--- src/rtl/panel_ctrl_pkg.sv ---
// Shared types for the front-panel controller: FSM state encoding, button grant vector, widths.
// Latency: n/a (types and pure functions only).
// Backpressure: n/a.
package panel_ctrl_pkg;

    localparam int ADDR_W       = 8;
    localparam int DATA_W       = 16;
    localparam int STEP_TMO_DEF = 255;

    typedef enum logic [2:0] {
        IDLE = 3'd0,
        LOOK = 3'd1,
        LOAD = 3'd2,
        STEP = 3'd3,
        RUN  = 3'd4
    } panel_state_e;

    // One-hot result of button arbitration, highest priority first.
    typedef struct packed {
        logic setpc;
        logic load;
        logic look;
        logic step;
        logic run;
    } btn_grant_t;

    // Retire counter increment that sticks at all-ones instead of wrapping.
    function automatic logic [DATA_W-1:0] sat_inc16(input logic [DATA_W-1:0] v);
        return (v == {DATA_W{1'b1}}) ? v : v + DATA_W'(1);
    endfunction

endpackage

--- src/rtl/panel_ctrl_if.sv ---
// Panel-to-memory request bus: one outstanding request, held until accepted.
// Latency: wires only.
// Backpressure: master holds val/wen/addr/wdata until the cycle rdy is high.
interface panel_ctrl_if;
    import panel_ctrl_pkg::*;

    logic              mem_val;
    logic              mem_wen;
    logic [ADDR_W-1:0] mem_addr;
    logic [DATA_W-1:0] mem_wdata;
    logic              mem_rdy;
    logic [DATA_W-1:0] mem_rdata;

    modport master (
        output mem_val, mem_wen, mem_addr, mem_wdata,
        input  mem_rdy, mem_rdata
    );

    modport slave (
        input  mem_val, mem_wen, mem_addr, mem_wdata,
        output mem_rdy, mem_rdata
    );

endinterface

--- src/rtl/panel_btn_arb.sv ---
// Fixed-priority resolver for simultaneous panel buttons: setpc > load > look > step > run.
// Latency: combinational, 0 cycles.
// Backpressure: none; losing buttons are dropped, not queued.
module panel_btn_arb
    import panel_ctrl_pkg::*;
(
    input  logic       setpc_i,
    input  logic       load_i,
    input  logic       look_i,
    input  logic       step_i,
    input  logic       run_i,
    output btn_grant_t grant_o
);

    // Grant exactly one button, the highest-priority one pressed.
    always_comb begin
        grant_o = '0;
        if (setpc_i)     grant_o.setpc = 1'b1;
        else if (load_i) grant_o.load  = 1'b1;
        else if (look_i) grant_o.look  = 1'b1;
        else if (step_i) grant_o.step  = 1'b1;
        else if (run_i)  grant_o.run   = 1'b1;
    end

endmodule

--- src/rtl/panel_ctrl.sv ---
// Front-panel controller: examine/deposit memory, set PC, single-step and run the core.
// Latency: every output registered; a button acts on the cycle after its pulse.
// Backpressure: memory request held until mem_rdy; buttons ignored while a request is open.
module panel_ctrl
    import panel_ctrl_pkg::*;
#(
    parameter int STEP_TMO = STEP_TMO_DEF
) (
    input  logic              clk_i,
    input  logic              rst_ni,
    input  logic [ADDR_W-1:0] sw_addr_i,
    input  logic [DATA_W-1:0] sw_data_i,
    input  logic              btn_load_i,
    input  logic              btn_look_i,
    input  logic              btn_step_i,
    input  logic              btn_run_i,
    input  logic              btn_stop_i,
    input  logic              btn_setpc_i,
    output logic              cpu_exec_o,
    output logic              pc_wen_o,
    output logic [ADDR_W-1:0] pc_o,
    input  logic              instr_val_i,
    input  logic              halt_i,
    input  logic [ADDR_W-1:0] core_pc_i,
    panel_ctrl_if.master      mem,
    output logic [ADDR_W-1:0] disp_addr_o,
    output logic [DATA_W-1:0] disp_data_o,
    output logic [2:0]        state_o,
    output logic              halted_o,
    output logic              err_o,
    output logic [DATA_W-1:0] retired_o
);

    // Watchdog is never narrower than 8 bits, wider if STEP_TMO needs it.
    localparam int WDOG_W = ($clog2(STEP_TMO + 1) > 8) ? $clog2(STEP_TMO + 1) : 8;

    panel_state_e      state_q;
    logic              cpu_exec_q;
    logic              pc_wen_q;
    logic [ADDR_W-1:0] pc_q;
    logic              mem_val_q;
    logic              mem_wen_q;
    logic [ADDR_W-1:0] mem_addr_q;
    logic [DATA_W-1:0] mem_wdata_q;
    logic [ADDR_W-1:0] disp_addr_q;
    logic [DATA_W-1:0] disp_data_q;
    logic              halted_q;
    logic              err_q;
    logic [DATA_W-1:0] retired_q;
    logic [DATA_W-1:0] retired_d;
    logic [WDOG_W-1:0] wdog_q;
    logic [WDOG_W-1:0] wdog_d;
    logic              wdog_exp;
    btn_grant_t        grant;

    // Step/run are masked while halted so a refused press never counts as accepted
    // (and therefore never clears err).
    panel_btn_arb u_arb (
        .setpc_i (btn_setpc_i),
        .load_i  (btn_load_i),
        .look_i  (btn_look_i),
        .step_i  (btn_step_i & ~halted_q),
        .run_i   (btn_run_i  & ~halted_q),
        .grant_o (grant)
    );

    // Next values for the saturating retire counter and the step watchdog.
    always_comb begin
        retired_d = sat_inc16(retired_q);
        wdog_d    = wdog_q + WDOG_W'(1);
        wdog_exp  = (wdog_q == WDOG_W'(STEP_TMO - 1));
    end

    // Panel FSM with all outputs registered alongside the state.
    always_ff @(posedge clk_i or negedge rst_ni) begin
        if (!rst_ni) begin
            state_q     <= IDLE;
            cpu_exec_q  <= 1'b0;
            pc_wen_q    <= 1'b0;
            pc_q        <= '0;
            mem_val_q   <= 1'b0;
            mem_wen_q   <= 1'b0;
            mem_addr_q  <= '0;
            mem_wdata_q <= '0;
            disp_addr_q <= '0;
            disp_data_q <= '0;
            halted_q    <= 1'b0;
            err_q       <= 1'b0;
            retired_q   <= '0;
            wdog_q      <= '0;
        end else begin
            pc_wen_q <= 1'b0;
            case (state_q)
                IDLE: begin
                    // Stop is not part of the grant, so it neither acts nor clears err here.
                    if (grant != '0) err_q <= 1'b0;
                    if (grant.setpc) begin
                        pc_wen_q  <= 1'b1;
                        pc_q      <= sw_addr_i;
                        halted_q  <= 1'b0;
                        retired_q <= '0;
                    end else if (grant.load) begin
                        mem_val_q   <= 1'b1;
                        mem_wen_q   <= 1'b1;
                        mem_addr_q  <= sw_addr_i;
                        mem_wdata_q <= sw_data_i;
                        state_q     <= LOAD;
                    end else if (grant.look) begin
                        mem_val_q  <= 1'b1;
                        mem_wen_q  <= 1'b0;
                        mem_addr_q <= sw_addr_i;
                        state_q    <= LOOK;
                    end else if (grant.step) begin
                        cpu_exec_q <= 1'b1;
                        wdog_q     <= '0;
                        state_q    <= STEP;
                    end else if (grant.run) begin
                        cpu_exec_q <= 1'b1;
                        state_q    <= RUN;
                    end
                end
                LOOK, LOAD: begin
                    // Request stays frozen until accepted; every button is ignored meanwhile.
                    if (mem.mem_rdy) begin
                        mem_val_q   <= 1'b0;
                        mem_wen_q   <= 1'b0;
                        disp_data_q <= (state_q == LOOK) ? mem.mem_rdata : mem_wdata_q;
                        if (state_q == LOOK) disp_addr_q <= mem_addr_q;
                        state_q     <= IDLE;
                    end
                end
                STEP: begin
                    wdog_q <= wdog_d;
                    if (instr_val_i) retired_q <= retired_d;
                    if (halt_i)      halted_q  <= 1'b1;
                    // A retire in the last allowed cycle still counts as success.
                    if (wdog_exp && !instr_val_i && !halt_i) err_q <= 1'b1;
                    if (instr_val_i || halt_i || btn_stop_i || wdog_exp) begin
                        cpu_exec_q  <= 1'b0;
                        wdog_q      <= '0;
                        disp_addr_q <= core_pc_i;
                        state_q     <= IDLE;
                    end
                end
                RUN: begin
                    if (instr_val_i) retired_q <= retired_d;
                    if (halt_i)      halted_q  <= 1'b1;
                    if (halt_i || btn_stop_i) begin
                        cpu_exec_q  <= 1'b0;
                        disp_addr_q <= core_pc_i;
                        state_q     <= IDLE;
                    end
                end
                default: begin
                    cpu_exec_q <= 1'b0;
                    mem_val_q  <= 1'b0;
                    state_q    <= IDLE;
                end
            endcase
        end
    end

    assign cpu_exec_o    = cpu_exec_q;
    assign pc_wen_o      = pc_wen_q;
    assign pc_o          = pc_q;
    assign mem.mem_val   = mem_val_q;
    assign mem.mem_wen   = mem_wen_q;
    assign mem.mem_addr  = mem_addr_q;
    assign mem.mem_wdata = mem_wdata_q;
    assign disp_addr_o   = disp_addr_q;
    assign disp_data_o   = disp_data_q;
    assign state_o       = state_q;
    assign halted_o      = halted_q;
    assign err_o         = err_q;
    assign retired_o     = retired_q;

endmodule

--- src/flat_wrapper.sv ---
// flat-port wrapper written by rule: the top's interface ports become plain ports
module panel_ctrl_flat import panel_ctrl_pkg::*;
#(
    parameter int STEP_TMO = STEP_TMO_DEF
)
  (clk_i, rst_ni, sw_addr_i, sw_data_i, btn_load_i, btn_look_i, btn_step_i, btn_run_i, btn_stop_i, btn_setpc_i, cpu_exec_o, pc_wen_o, pc_o, instr_val_i, halt_i, core_pc_i, disp_addr_o, disp_data_o, state_o, halted_o, err_o, retired_o, mem_mem_val, mem_mem_wen, mem_mem_addr, mem_mem_wdata, mem_mem_rdy, mem_mem_rdata);
  panel_ctrl_if mem_i ();
  input  logic clk_i;
  input  logic rst_ni;
  input  logic [ADDR_W-1:0] sw_addr_i;
  input  logic [DATA_W-1:0] sw_data_i;
  input  logic btn_load_i;
  input  logic btn_look_i;
  input  logic btn_step_i;
  input  logic btn_run_i;
  input  logic btn_stop_i;
  input  logic btn_setpc_i;
  output logic cpu_exec_o;
  output logic pc_wen_o;
  output logic [ADDR_W-1:0] pc_o;
  input  logic instr_val_i;
  input  logic halt_i;
  input  logic [ADDR_W-1:0] core_pc_i;
  output logic [ADDR_W-1:0] disp_addr_o;
  output logic [DATA_W-1:0] disp_data_o;
  output logic [2:0] state_o;
  output logic halted_o;
  output logic err_o;
  output logic [DATA_W-1:0] retired_o;
  output wire logic [$bits(mem_i.mem_val)-1:0] mem_mem_val;
  output wire logic [$bits(mem_i.mem_wen)-1:0] mem_mem_wen;
  output wire logic [$bits(mem_i.mem_addr)-1:0] mem_mem_addr;
  output wire logic [$bits(mem_i.mem_wdata)-1:0] mem_mem_wdata;
  input wire logic [$bits(mem_i.mem_rdy)-1:0] mem_mem_rdy;
  input wire logic [$bits(mem_i.mem_rdata)-1:0] mem_mem_rdata;
  assign mem_mem_val = mem_i.mem_val;
  assign mem_mem_wen = mem_i.mem_wen;
  assign mem_mem_addr = mem_i.mem_addr;
  assign mem_mem_wdata = mem_i.mem_wdata;
  assign mem_i.mem_rdy = mem_mem_rdy;
  assign mem_i.mem_rdata = mem_mem_rdata;
  panel_ctrl #(.STEP_TMO(STEP_TMO)) u_core (.clk_i(clk_i), .rst_ni(rst_ni), .sw_addr_i(sw_addr_i), .sw_data_i(sw_data_i), .btn_load_i(btn_load_i), .btn_look_i(btn_look_i), .btn_step_i(btn_step_i), .btn_run_i(btn_run_i), .btn_stop_i(btn_stop_i), .btn_setpc_i(btn_setpc_i), .cpu_exec_o(cpu_exec_o), .pc_wen_o(pc_wen_o), .pc_o(pc_o), .instr_val_i(instr_val_i), .halt_i(halt_i), .core_pc_i(core_pc_i), .mem(mem_i), .disp_addr_o(disp_addr_o), .disp_data_o(disp_data_o), .state_o(state_o), .halted_o(halted_o), .err_o(err_o), .retired_o(retired_o));
endmodule
--- config.mk ---
export PLATFORM = ihp-sg13g2
export DESIGN_NAME = panel_ctrl_flat
export DESIGN_NICKNAME = d
export VERILOG_FILES = /design/src/rtl/panel_ctrl_pkg.sv /design/src/rtl/panel_ctrl_if.sv /design/src/rtl/panel_btn_arb.sv /design/src/rtl/panel_ctrl.sv /design/src/flat_wrapper.sv
export SDC_FILE = /design/constraint.sdc
export NUM_CORES = 1
export LEC_CHECK = 0
export BUFFER_PORTS_ARGS = -buffer_cell sg13g2_buf_2
export CAP_MARGIN = 5
export CORE_UTILIZATION = 53
export DETAILED_ROUTE_END_ITERATION = 16
export PLACE_DENSITY = 0.82
export REMOVE_ABC_BUFFERS = 1
export SYNTH_ARGS = -nofsm -noshare
export SYNTH_HDL_FRONTEND = slang
export SYNTH_SLANG_ARGS = --single-unit
--- constraint.sdc ---
create_clock -name clk_i -period 1.8 [get_ports clk_i]
set_input_delay 0.09 -clock clk_i [delete_from_list [all_inputs] [get_ports clk_i]]
set_output_delay 0.09 -clock clk_i [all_outputs]
set_load 0.05 [all_outputs]
==> results of run 1 <==
-- cell type report --
| class | instances | area, um2 | area share, % |
|---|---|---|---|
| sequential | 89 | 4360 | 43.22 |
| multi-input combinational | 256 | 3195 | 31.67 |
| timing repair buffer | 203 | 1994 | 19.77 |
| clock buffer | 17 | 391.9 | 3.885 |
| inverter | 20 | 108.9 | 1.079 |
| clock inverter | 7 | 38.10 | 0.3777 |
-- critical path, delay by kind of cell, from the launching register on --
kind | cells | cell delay (ns)
and+or+nand+nor | 4 | 0.61
buffers and inverters | 2 | 0.50
DFF | 1 | 0.23
-- worst paths after layout --
kind	endpoint	cells past startpoint	slack, ns
worst max register to register	u_core.state_o[2]$_DFFE_PN0P_	6	0.34
worst min register to register	u_core.mem.mem_wen$_DFFE_PN0P_	2	0.29
min in group asynchronous	u_core.mem.mem_wen$_DFFE_PN0P_	2	0.39
worst max-delay path	u_core.state_o[2]$_DFFE_PN0P_	6	0.34
max in group asynchronous	u_core.disp_data_o[12]$_DFFE_PN0P_	4	0.89
worst min-delay path	u_core.disp_data_o[15]$_DFFE_PN0P_	3	0.04
-- cells in the final DEF (no fill, tap or decap), types with 2 or more instances in the layout --
cell	Yosys	layout
buf_1	13	32
a22oi_1	11	11
nand3b_1	3	3
a21oi_1	15	15
or3_1	3	3
o21ai_1	25	25
nor2b_1	5	5
nand4_1	6	6
mux2_1	86	86
nand3_1	8	8
inv_1	20	27
and2_1	5	5
a21o_1	4	4
nand2_1	23	23
and4_1	2	2
buf_8	3	16
nor3_1	18	18
or2_1	4	4
dlygate4sd3_1	0	29
nand2b_1	6	6
nor4_2	3	3
buf_2	8	142
dfrbpq_1	89	89
nor4_1	6	6
and3_1	3	3
nor2_1	15	15
-- cell families (layout without fill, tap and decap cells) --
| family | count (synthesis) | in the layout |
|---|---|---|
| muxes | 86 | 86 |
| and+or+nand+nor | 113 | 113 |
| AOI/OAI and AO/OA | 56 | 56 |
| DFF | 89 | 89 |
| buffers and inverters | 46 | 247 |
| xor gates and xnor gates | 1 | 1 |
-- registers in the layout (all words and copies together) (netlist names), 3 cells and up --
signal	flops
u_core.disp_addr_o	8
u_core.disp_data_o	16
u_core.mem.mem_addr	8
u_core.mem.mem_wdata	16
u_core.pc_o	8
u_core.retired_o	16
u_core.state_o	3
u_core.wdog_q	8
-- layer usage --
| layer | up-vias | track usage (%) | wire, um |
|---|---|---|---|
| Metal1 | 1857 | - | - |
| Metal2 | 1760 | 26.08 | 9805 |
| Metal3 | 110 | 15.06 | 7931 |
| Metal4 | 3 | 0.2023 | 606 |
| Metal5 | - | 0 | 26 |
-- what timing repair did --
action,4_1_cts,5_1_grt
hold buffers,28,1
hold endpoints to repair,35,1
setup buffers,0,0
-- per-stage QoR --
step	instances	total power, uW
6_report	592	8371
5_1_grt	592	8705
4_1_cts	591	8363
3_5_place_dp	539	7122
3_3_place_gp	539	7041
2_1_floorplan	365	6156
-- power groups by stage --
stage	clock [uW]	sequential (uW)	combinational, uW
floorplan	0	5170	982
global placement	0	4030	3010
detailed placement	0	4070	3060
CTS	1200	4050	3110
global route	1280	4130	3290
finish	1180	4070	3120
==> run metrics, run 1 <==
status finished, violations left; failing checks fanout limit; Least-Margin Pin Slew 0.4087 ns; FF+latch count, synth 89; Crit Path Class reg2reg; CP Cell Sequence buf_2 -> nor3_1 -> nand2_1 -> nor3_1 -> or2_1 -> dlygate4sd3_1; Yosys warnings 1; final hold vios 0; min Tclk post-route 1.459 ns; Yosys top cell by area dfrbpq_1; max-fanout violation count 1; RePlAce Congestion 0.4978; CTS max path bufs 2; total number of vias 3730; CP endpoint kind flop; routed wire length 18.37 mm; clock slew at reported path FFs 0.03 ns; area share of the largest cell type after synthesis 54.77%; DP HPWL 13.62 mm; antenna viol nets, final 0; DRC violation count after routing 0; number of global-route vias before repair 3830; CP max-delay cell dlygate4sd3_1; Slew Limit Fails 0; dominant synthesized flop cell dfrbpq_1; part of the power in registers 48.6%; Placed Area 9184 um2; Max-Cap Viols 0; antenna violations before repair 0; worst path arrival time 1.67 ns; post-cts resize count 0; global route overflow 0; Die W 157.6 um; final core utilization 68.41%; skew final 0.003528 ns; Fmax 0.6855 GHz; Final setup viols 0; worst-skew pair later-pin latency 0.33 ns; share of cells above drive strength 1 27.87%; crit path launch u_core.state_o[1]$_DFFE_PN0P_; largest family of logic cells by synthesized area multiplexers; All-Layer GR Usage 10.03%; largest net degree at the start of global routing 17; sequential fraction of the synthesis area 54.77%; VDD IR max 0.01216 V; Fill cells 666; Hold Crit Start mem_mem_rdata[15]; net load switching power 2815 uW; P_leak 0.3695 uW; Sink Count 89; post-synthesis simple-gate area fraction 13.47%; first-pass GRT wire length 27.81 mm; Required @ worst endpoint 2.01 ns; ANT cells 0; final hold slack 0.04192 ns; Num CTS Buffers 17; post-synthesis compound-gate area fraction 6.878%; Comb pwr share 37.3%; XOR/XNOR share of the synthesized area 0.1823%; Critical Path Most Common Cell nor3_1; Die ar. 24830 um2; Power Density 829.8 nW/um2; most frequent cell after synthesis dfrbpq_1; synth cell count leaders 89 x dfrbpq_1, 86 x mux2_1, 25 x o21ai_1, 23 x nand2_1, 20 x inv_1; synth unique cells 32; slew margin rel. 83.70%; Power Internal 5556 uW; Mean Syn Cell Area 20.36 um2; fin crit share 81.04%; reg-to-reg startpoint u_core.state_o[1]$_DFFE_PN0P_; PortBufs 139; CP peak stage delay 0.37 ns; design area 10090 um2; fin nets 646; type of origin of the critical path flop; Crit Path Max Fanout 8; H-tree depth 4; largest cells by area after synthesis dfrbpq_1 55%, mux2_1 20%, o21ai_1 2.8%; WL/cell 31.03 um; Well Taps 0; Area growth syn-to-layout 26.71%; # rows 32; CTS tree done; initial core utilization 53.99%; worst slack, placed 0.3808 ns; Final WS setup 0.3413 ns; Synth Cell Area 7962 um2; mux cell area share after synthesis 19.60%; Core ar. 14750 um2; number of detailed-route iterations in the first pass 4; Hold Crit Class in2reg; Sw Share 33.63%; Clk pwr share 14.1%; RSZ-0062 raised after global routing no; vias per inst 6.301; Cells after Synth 391; chip height 157.6 um; IO Pins 140; clock root buffer buf_4; Starting DRT DRC Count 304; setup TNS 0 ns
Power figures use the tool's default switching activity.
==> inputs of run 2 (changes only) <==
--- a/config.mk
+++ b/config.mk
@@ -7,9 +7,9 @@
 export LEC_CHECK = 0
 export BUFFER_PORTS_ARGS = -buffer_cell sg13g2_buf_2
 export CAP_MARGIN = 5
-export CORE_UTILIZATION = 53
+export CORE_UTILIZATION = 48
 export DETAILED_ROUTE_END_ITERATION = 16
-export PLACE_DENSITY = 0.82
+export PLACE_DENSITY = 0.79
 export REMOVE_ABC_BUFFERS = 1
 export SYNTH_ARGS = -nofsm -noshare
 export SYNTH_HDL_FRONTEND = slang
==> constraint.sdc (replaced) <==
create_clock -name clk_i -period 1.3 [get_ports clk_i]
set_input_delay 0.065 -clock clk_i [delete_from_list [all_inputs] [get_ports clk_i]]
set_output_delay 0.065 -clock clk_i [all_outputs]
set_load 0.05 [all_outputs]
==> run 2 against run 1 <==
  * The flow still finishes with violations (fanout limit)
  * Routed wire length rose by 6.9%
  * Worst hold slack got worse by 0.021 ns
  * Setup slack got worse by 0.34 ns
  * Critical path depth rose by 2
  * Via count rose by 4.0%
  * Critical endpoint is now u_core.retired_o[11]$_DFFE_PN0P_
  * Highest routed layer is now Metal4
==> run metrics, run 2 (synthesized netlist as in run 1, its figures left out) <==
status finished, violations left; failing checks fanout limit; PortBufs 139; Num CTS Buffers 17; Fmax 0.7722 GHz; type of origin of the critical path flop; most common cell after layout, fill and taps aside buf_2; Critical Path Most Common Cell buf_1; reg-to-reg startpoint u_core.state_o[0]$_DFFE_PN0P_; worst-skew pair later-pin latency 0.33 ns; fin nets 687; Crit Path Max Fanout 5; # rows 33; top cell family by delay on the critical path compound AO/OA/AOI/OAI gates; CP peak stage delay 0.21 ns; Final setup viols 0; Final WS setup 0.004931 ns; final std cells w/o fill 633; Crit Path Class reg2reg; Fill cells 697; commonest cells after routing, fill and taps aside 154 x buf_2, 88 x dfrbpq_1, 86 x mux2_1; number of global-route vias before repair 3892; Well Taps 0; DRC violation count after routing 0; clock slew at reported path FFs 0.04 ns; Hold Crit Class in2reg; Starting DRT DRC Count 299; Hold Crit Start btn_load_i; Required @ worst endpoint 1.51 ns; final hold vios 0; initial core utilization 49.80%; CTS tree done; hold path endpoint u_core.state_o[0]$_DFFE_PN0P_; Least-Margin Pin Slew 0.3854 ns; max-fanout violation count 1; RSZ-0062 raised after global routing yes; Max-Cap Viols 0; largest net degree at the start of global routing 17; vias per inst 6.128; CP Cell Sequence nor2b_2 -> buf_1 -> a22oi_1 -> buf_1 -> buf_1 -> or3_1 -> a22oi_1 -> a21oi_1; Slew Limit Fails 0; routed wire length 19.65 mm; Power Density 1107 nW/um2; worst r2r dst u_core.retired_o[11]$_DFFE_PN0P_; share of cells above drive strength 1 30.02%; Core ar. 15990 um2; IO Pins 140; Area growth syn-to-layout 34.12%; All-Layer GR Usage 9.392%; CP bufs+invs 3; CP max-delay cell dfrbpq_1; CTS max path bufs 2; first-pass GRT wire length 28.04 mm; VDD IR max 0.09117 V; total number of vias 3879; FF-to-FF path depth 8; DP HPWL 13.96 mm; antenna violations before repair 0; ANT cells 0; worst slack, placed 0.02471 ns; hold path cells 4; min Tclk post-route 1.295 ns; number of detailed-route iterations in the first pass 4; Placed Cells 560; Die W 163.8 um; P_leak 0.4265 uW; Pwr Total 11820 uW; Sink Count 89; RePlAce Congestion 0.4970; H-tree depth 4; fin crit share 99.62%; reg2reg setup slack 0.005 ns; worst path arrival time 1.50 ns; Die ar. 26830 um2; global route overflow 0; skew final 0.008367 ns; slew margin rel. 84.63%; final core utilization 66.79%; WL/cell 31.03 um; clock root buffer buf_4; CP endpoint kind flop; antenna viol nets, final 0; chip height 163.8 um
-- run 2: changes by cell type in the layout (fill, tap and decap cells not counted), sizes merged --
cell,change
dlygate4sd3,+16
buf,+25
-- run 2: where the power goes --
part	switching [uW]	internal, uW
Sequential	504	5140
Combinational	2790	1730
Clock	712	944
-- run 2: final cells by class --
cell class	count	area, um2	share of cell area [%]
clock buffer	17	391.9	3.670
clock inverter	7	38.10	0.3568
inverter	20	108.9	1.020
multi-input combinational	256	3231	30.26
sequential	89	4362	40.85
timing repair buffer	244	2546	23.84
-- run 2: per-layer routing --
layer	global-route usage (%)	routed length [um]	part of all wire, %	vias to the layer above
Metal1	-	-	-	1942
Metal2	24.45	10700	54	1823
Metal3	14.18	8318	42	114
Metal4	0.05119	622	3.2	0
Metal5	0	0	0	-
-- run 2: how the worst max path moves through the flow --
stage / from / to / depth (start not counted)
final: u_core.state_o[0]$_DFFE_PN0P_ / u_core.retired_o[11]$_DFFE_PN0P_ / 8
after detailed placement: u_core.state_o[1]$_DFFE_PN0P_ / u_core.wdog_q[7]$_DFFE_PN0P_ / 7
after global placement: u_core.state_o[1]$_DFFE_PN0P_ / u_core.wdog_q[2]$_DFFE_PN0P_ / 7
after CTS: u_core.state_o[1]$_DFFE_PN0P_ / u_core.wdog_q[7]$_DFFE_PN0P_ / 7
after global routing: u_core.state_o[0]$_DFFE_PN0P_ / u_core.retired_o[11]$_DFFE_PN0P_ / 8
after floorplan: u_core.state_o[1]$_DFFE_PN0P_ / u_core.mem.mem_wdata[0]$_DFFE_PN0P_ / 3
-- run 2: stage by stage --
| stage | setup TNS, ns | area (um2) | hold WS [ns] |
|---|---|---|---|
| global route | -0.4444 | 10680 | 0.001103 |
| CTS | 0 | 10440 | 0.001841 |
| detailed placement | 0 | 9426 | 0.2610 |
| floorplan | -32.50 | 7664 | 0.1620 |
| global placement | 0 | 9426 | 0.2578 |
| finish | 0 | 10680 | 0.02085 |
-- run 2: timing repair --
item	in CTS	in global routing
setup buffers	0	4
resized for setup	0	15
hold buffers	36	9
hold endpoints to repair	43	9
endpoints found under the setup margin	0	38
-- run 2: worst min-delay path: stages --
cell	delay, ns
buf_2	0.07
nor2_1	0.04
a21oi_1	0.08
o21ai_1	0.06
==> inputs of run 3 (changes only) <==
--- a/config.mk
+++ b/config.mk
@@ -5,11 +5,12 @@
 export SDC_FILE = /design/constraint.sdc
 export NUM_CORES = 1
 export LEC_CHECK = 0
+export ABC_AREA = 1
 export BUFFER_PORTS_ARGS = -buffer_cell sg13g2_buf_2
 export CAP_MARGIN = 5
-export CORE_UTILIZATION = 48
+export CORE_UTILIZATION = 47
 export DETAILED_ROUTE_END_ITERATION = 16
-export PLACE_DENSITY = 0.79
+export PLACE_DENSITY = 0.78
 export REMOVE_ABC_BUFFERS = 1
 export SYNTH_ARGS = -nofsm -noshare
 export SYNTH_HDL_FRONTEND = slang
==> run 3 against run 2 <==
  * Highest routed layer unchanged
  * Register-to-register slack lost 0.24 ns
  * Total power grew 3.9%
  * Die area shrank 1.5%
  * Sequential share of layout area shrank 1.1 points
  * Largest power group unchanged
  * Synthesized cell count grew 22%
  * Worst hold slack lost 0.0038 ns
  * Global-route usage grew 0.37 points
  * The run ends with fanout limit, setup timing unresolved
==> run metrics, run 3 <==
worst-skew pair later-pin latency 0.33 ns; CP peak stage delay 0.19 ns; P_leak 0.3947 uW; FF-to-FF path depth 16; Hold Crit Start btn_step_i; Power Density 1117 nW/um2; H-tree depth 4; dominant synthesized flop cell dfrbpq_1; chip height 162.5 um; Die W 162.5 um; number of global-route vias before repair 4297; Core ar. 15870 um2; Slew Limit Fails 0; skew final 0.004439 ns; largest cells by area after synthesis dfrbpq_1 57%, nor2_1 6.4%, nand2_1 6.0%; Yosys top cell by area dfrbpq_1; Starting DRT DRC Count 259; synth cell count leaders 89 x dfrbpq_1, 67 x nor2_1, 63 x nand2_1, 48 x o21ai_1, 46 x inv_1; antenna viol nets, final 0; area share of the largest cell type after synthesis 57.04%; Num CTS Buffers 17; Clk pwr share 13.4%; part of the power in registers 44.9%; first-pass GRT wire length 29.27 mm; DP HPWL 14.01 mm; worst r2r dst u_core.retired_o[8]$_DFFE_PN0P_; design area 10990 um2; mux cell area share after synthesis 3.798%; routed wire length 19.33 mm; CTS tree done; commonest cells after routing, fill and taps aside 149 x buf_2, 83 x dfrbpq_1, 75 x buf_1; XOR/XNOR share of the synthesized area 0%; total number of vias 4321; All-Layer GR Usage 9.759%; Die ar. 26420 um2; Critical Path Sink u_core.retired_o[8]$_DFFE_PN0P_; final hold vios 0; FF+latch count, synth 89; CP Cell Sequence nand2_2 -> nor3_2 -> nand4_1 -> buf_1 -> buf_1 -> buf_1 -> buf_1 -> buf_1 -> buf_1 -> buf_1 -> buf_1 -> nor2_2 -> nor2_1 -> nor3_2 -> nand2_2 -> nand2_1; CP endpoint kind flop; Yosys warnings 1; Sink Count 89; CTS max path bufs 2; clock root buffer buf_4; crit path launch u_core.retired_o[0]$_DFFE_PN0P_; final std cells w/o fill 765; clock slew at reported path FFs 0.04 ns; fin nets 819; Least-Margin Pin Slew 0.2396 ns; max-fanout violation count 1; slew margin rel. 90.45%; hold path cells 4; number of detailed-route iterations in the first pass 4; most common cell after layout, fill and taps aside buf_2; global route overflow 0; post-synthesis compound-gate area fraction 11.11%; largest family of logic cells by synthesized area simple AND/OR/NAND/NOR gates; min Tclk post-route 1.534 ns; initial core utilization 48.18%; antenna violations before repair 0; Synth Cell Area 7644 um2; Final WS setup -0.2336 ns; Required @ worst endpoint 1.52 ns; CP max-delay cell dfrbpq_2; most frequent cell after synthesis dfrbpq_1; type of origin of the critical path flop; reg2reg setup slack -0.23 ns; Crit Path Max Fanout 2; Critical Path Most Common Cell buf_1; Mean Syn Cell Area 16.06 um2; RePlAce Congestion 0.5253; worst path arrival time 1.75 ns; fin crit share 118.0%; IO Pins 140; Final setup viols 16; reg-to-reg startpoint u_core.retired_o[0]$_DFFE_PN0P_; sequential fraction of the synthesis area 57.04%; final hold slack 0.01708 ns; Hold Crit Class in2reg; Sw Share 36.54%; Crit Path Class reg2reg; vias per inst 5.648; share of cells above drive strength 1 29.02%; WL/cell 25.27 um; # rows 33; Area growth syn-to-layout 43.77%; Max-Cap Viols 0; Placed Area 9404 um2; Fmax 0.6520 GHz; Power Internal 7792 uW; failing checks fanout limit, setup timing; Well Taps 0; net load switching power 4487 uW; DRC violation count after routing 0; ANT cells 0; synth unique cells 22; Placed Cells 675; Cells after Synth 476; largest net degree at the start of global routing 17; post-synthesis simple-gate area fraction 23.05%; VDD IR max 0.02372 V; PortBufs 139; RSZ-0062 raised after global routing yes; status finished, violations left; Comb pwr share 41.7%
[run 3: changes by cell type after synthesis, sizes merged, moves of 10 or more]
cell / previous run / this run
nor2: 16 / 68
mux2: 86 / 16
inv: 20 / 46
o21ai: 25 / 48
nand2: 23 / 66
nand2b: 6 / 28
a21oi: 15 / 43
nand3: 8 / 21
a22oi: 11 / 1
[run 3: cell type report]
class / count / area [um2]
multi-input combinational: 324 / 3037
clock buffer: 17 / 391.9
inverter: 46 / 257.6
timing repair buffer: 282 / 2894
fill: 735 / 4877
clock inverter: 7 / 38.10
sequential: 89 / 4371
[run 3: worst min-delay path by stage]
| stage | end | slack, ns |
|---|---|---|
| 2_1_floorplan | u_core.cpu_exec_o$_DFFE_PN0P_ | 0.16 |
| 3_3_place_gp | u_core.pc_o[3]$_DFFE_PN0P_ | 0.25 |
| 3_5_place_dp | u_core.pc_o[2]$_DFFE_PN0P_ | 0.25 |
| 4_1_cts | u_core.err_o$_DFFE_PN0P_ | 0.0002 |
| 5_1_grt | u_core.disp_data_o[7]$_DFFE_PN0P_ | 0.01 |
| 6_report | u_core.state_o[2]$_DFFE_PN0P_ | 0.02 |
[run 3: per-layer routing]
metal	track usage, %	wire (um)	part of all wire, %	vias to the layer above
Metal3	14.26	8079	42	98
Metal4	0.06938	451	2.3	0
Metal2	26.05	10800	56	2003
Metal5	0	0	0	-
Metal1	-	-	-	2220
[run 3: stage by stage]
step / power, uW / TNS [ns] / util (%) / setup WS (ns)
2_1_floorplan: 8458 / -32.27 / - / -0.7450
6_report: 12280 / -3.257 / 69.26 / -0.2336
3_3_place_gp: 10100 / -1.113 / 59.27 / -0.07764
3_5_place_dp: 10220 / -2.974 / 59.27 / -0.2031
4_1_cts: 12030 / -2.712 / 67.84 / -0.1871
5_1_grt: 12840 / -5.547 / 69.26 / -0.3675
[run 3: timing repair]
item | 4_1_cts | 5_1_grt
endpoints found under the setup margin | 20 | 50
gates resized for setup | 11 | 41
hold buffers | 49 | 0
endpoints found under the hold margin | 57 | 0
pin swaps | 1 | 11
cloned | 0 | 0
setup buffers | 12 | 7
[run 3: worst max-delay path: cells and delay by family (launching register included)]
kind,cells,cell delay (ns)
flip-flops,1,0.19
AND/OR/NAND/NOR,8,0.66
buffers and inverters,8,0.58
[run 3: cells by family after synthesis]
family / Yosys count
AOI/OAI and AO/OA: 93
and+or+nand+nor: 215
muxes: 16
buffers and inverters: 63
DFF: 89
[run 3: power by group through the flow]
stage | registers (uW) | logic (uW) | clock network, uW
after global placement | 5500 | 4600 | 0
after global routing | 5590 | 5480 | 1770
after floorplan | 7040 | 1410 | 0
after CTS | 5500 | 4870 | 1660
after detailed placement | 5530 | 4680 | 0
final | 5510 | 5120 | 1650
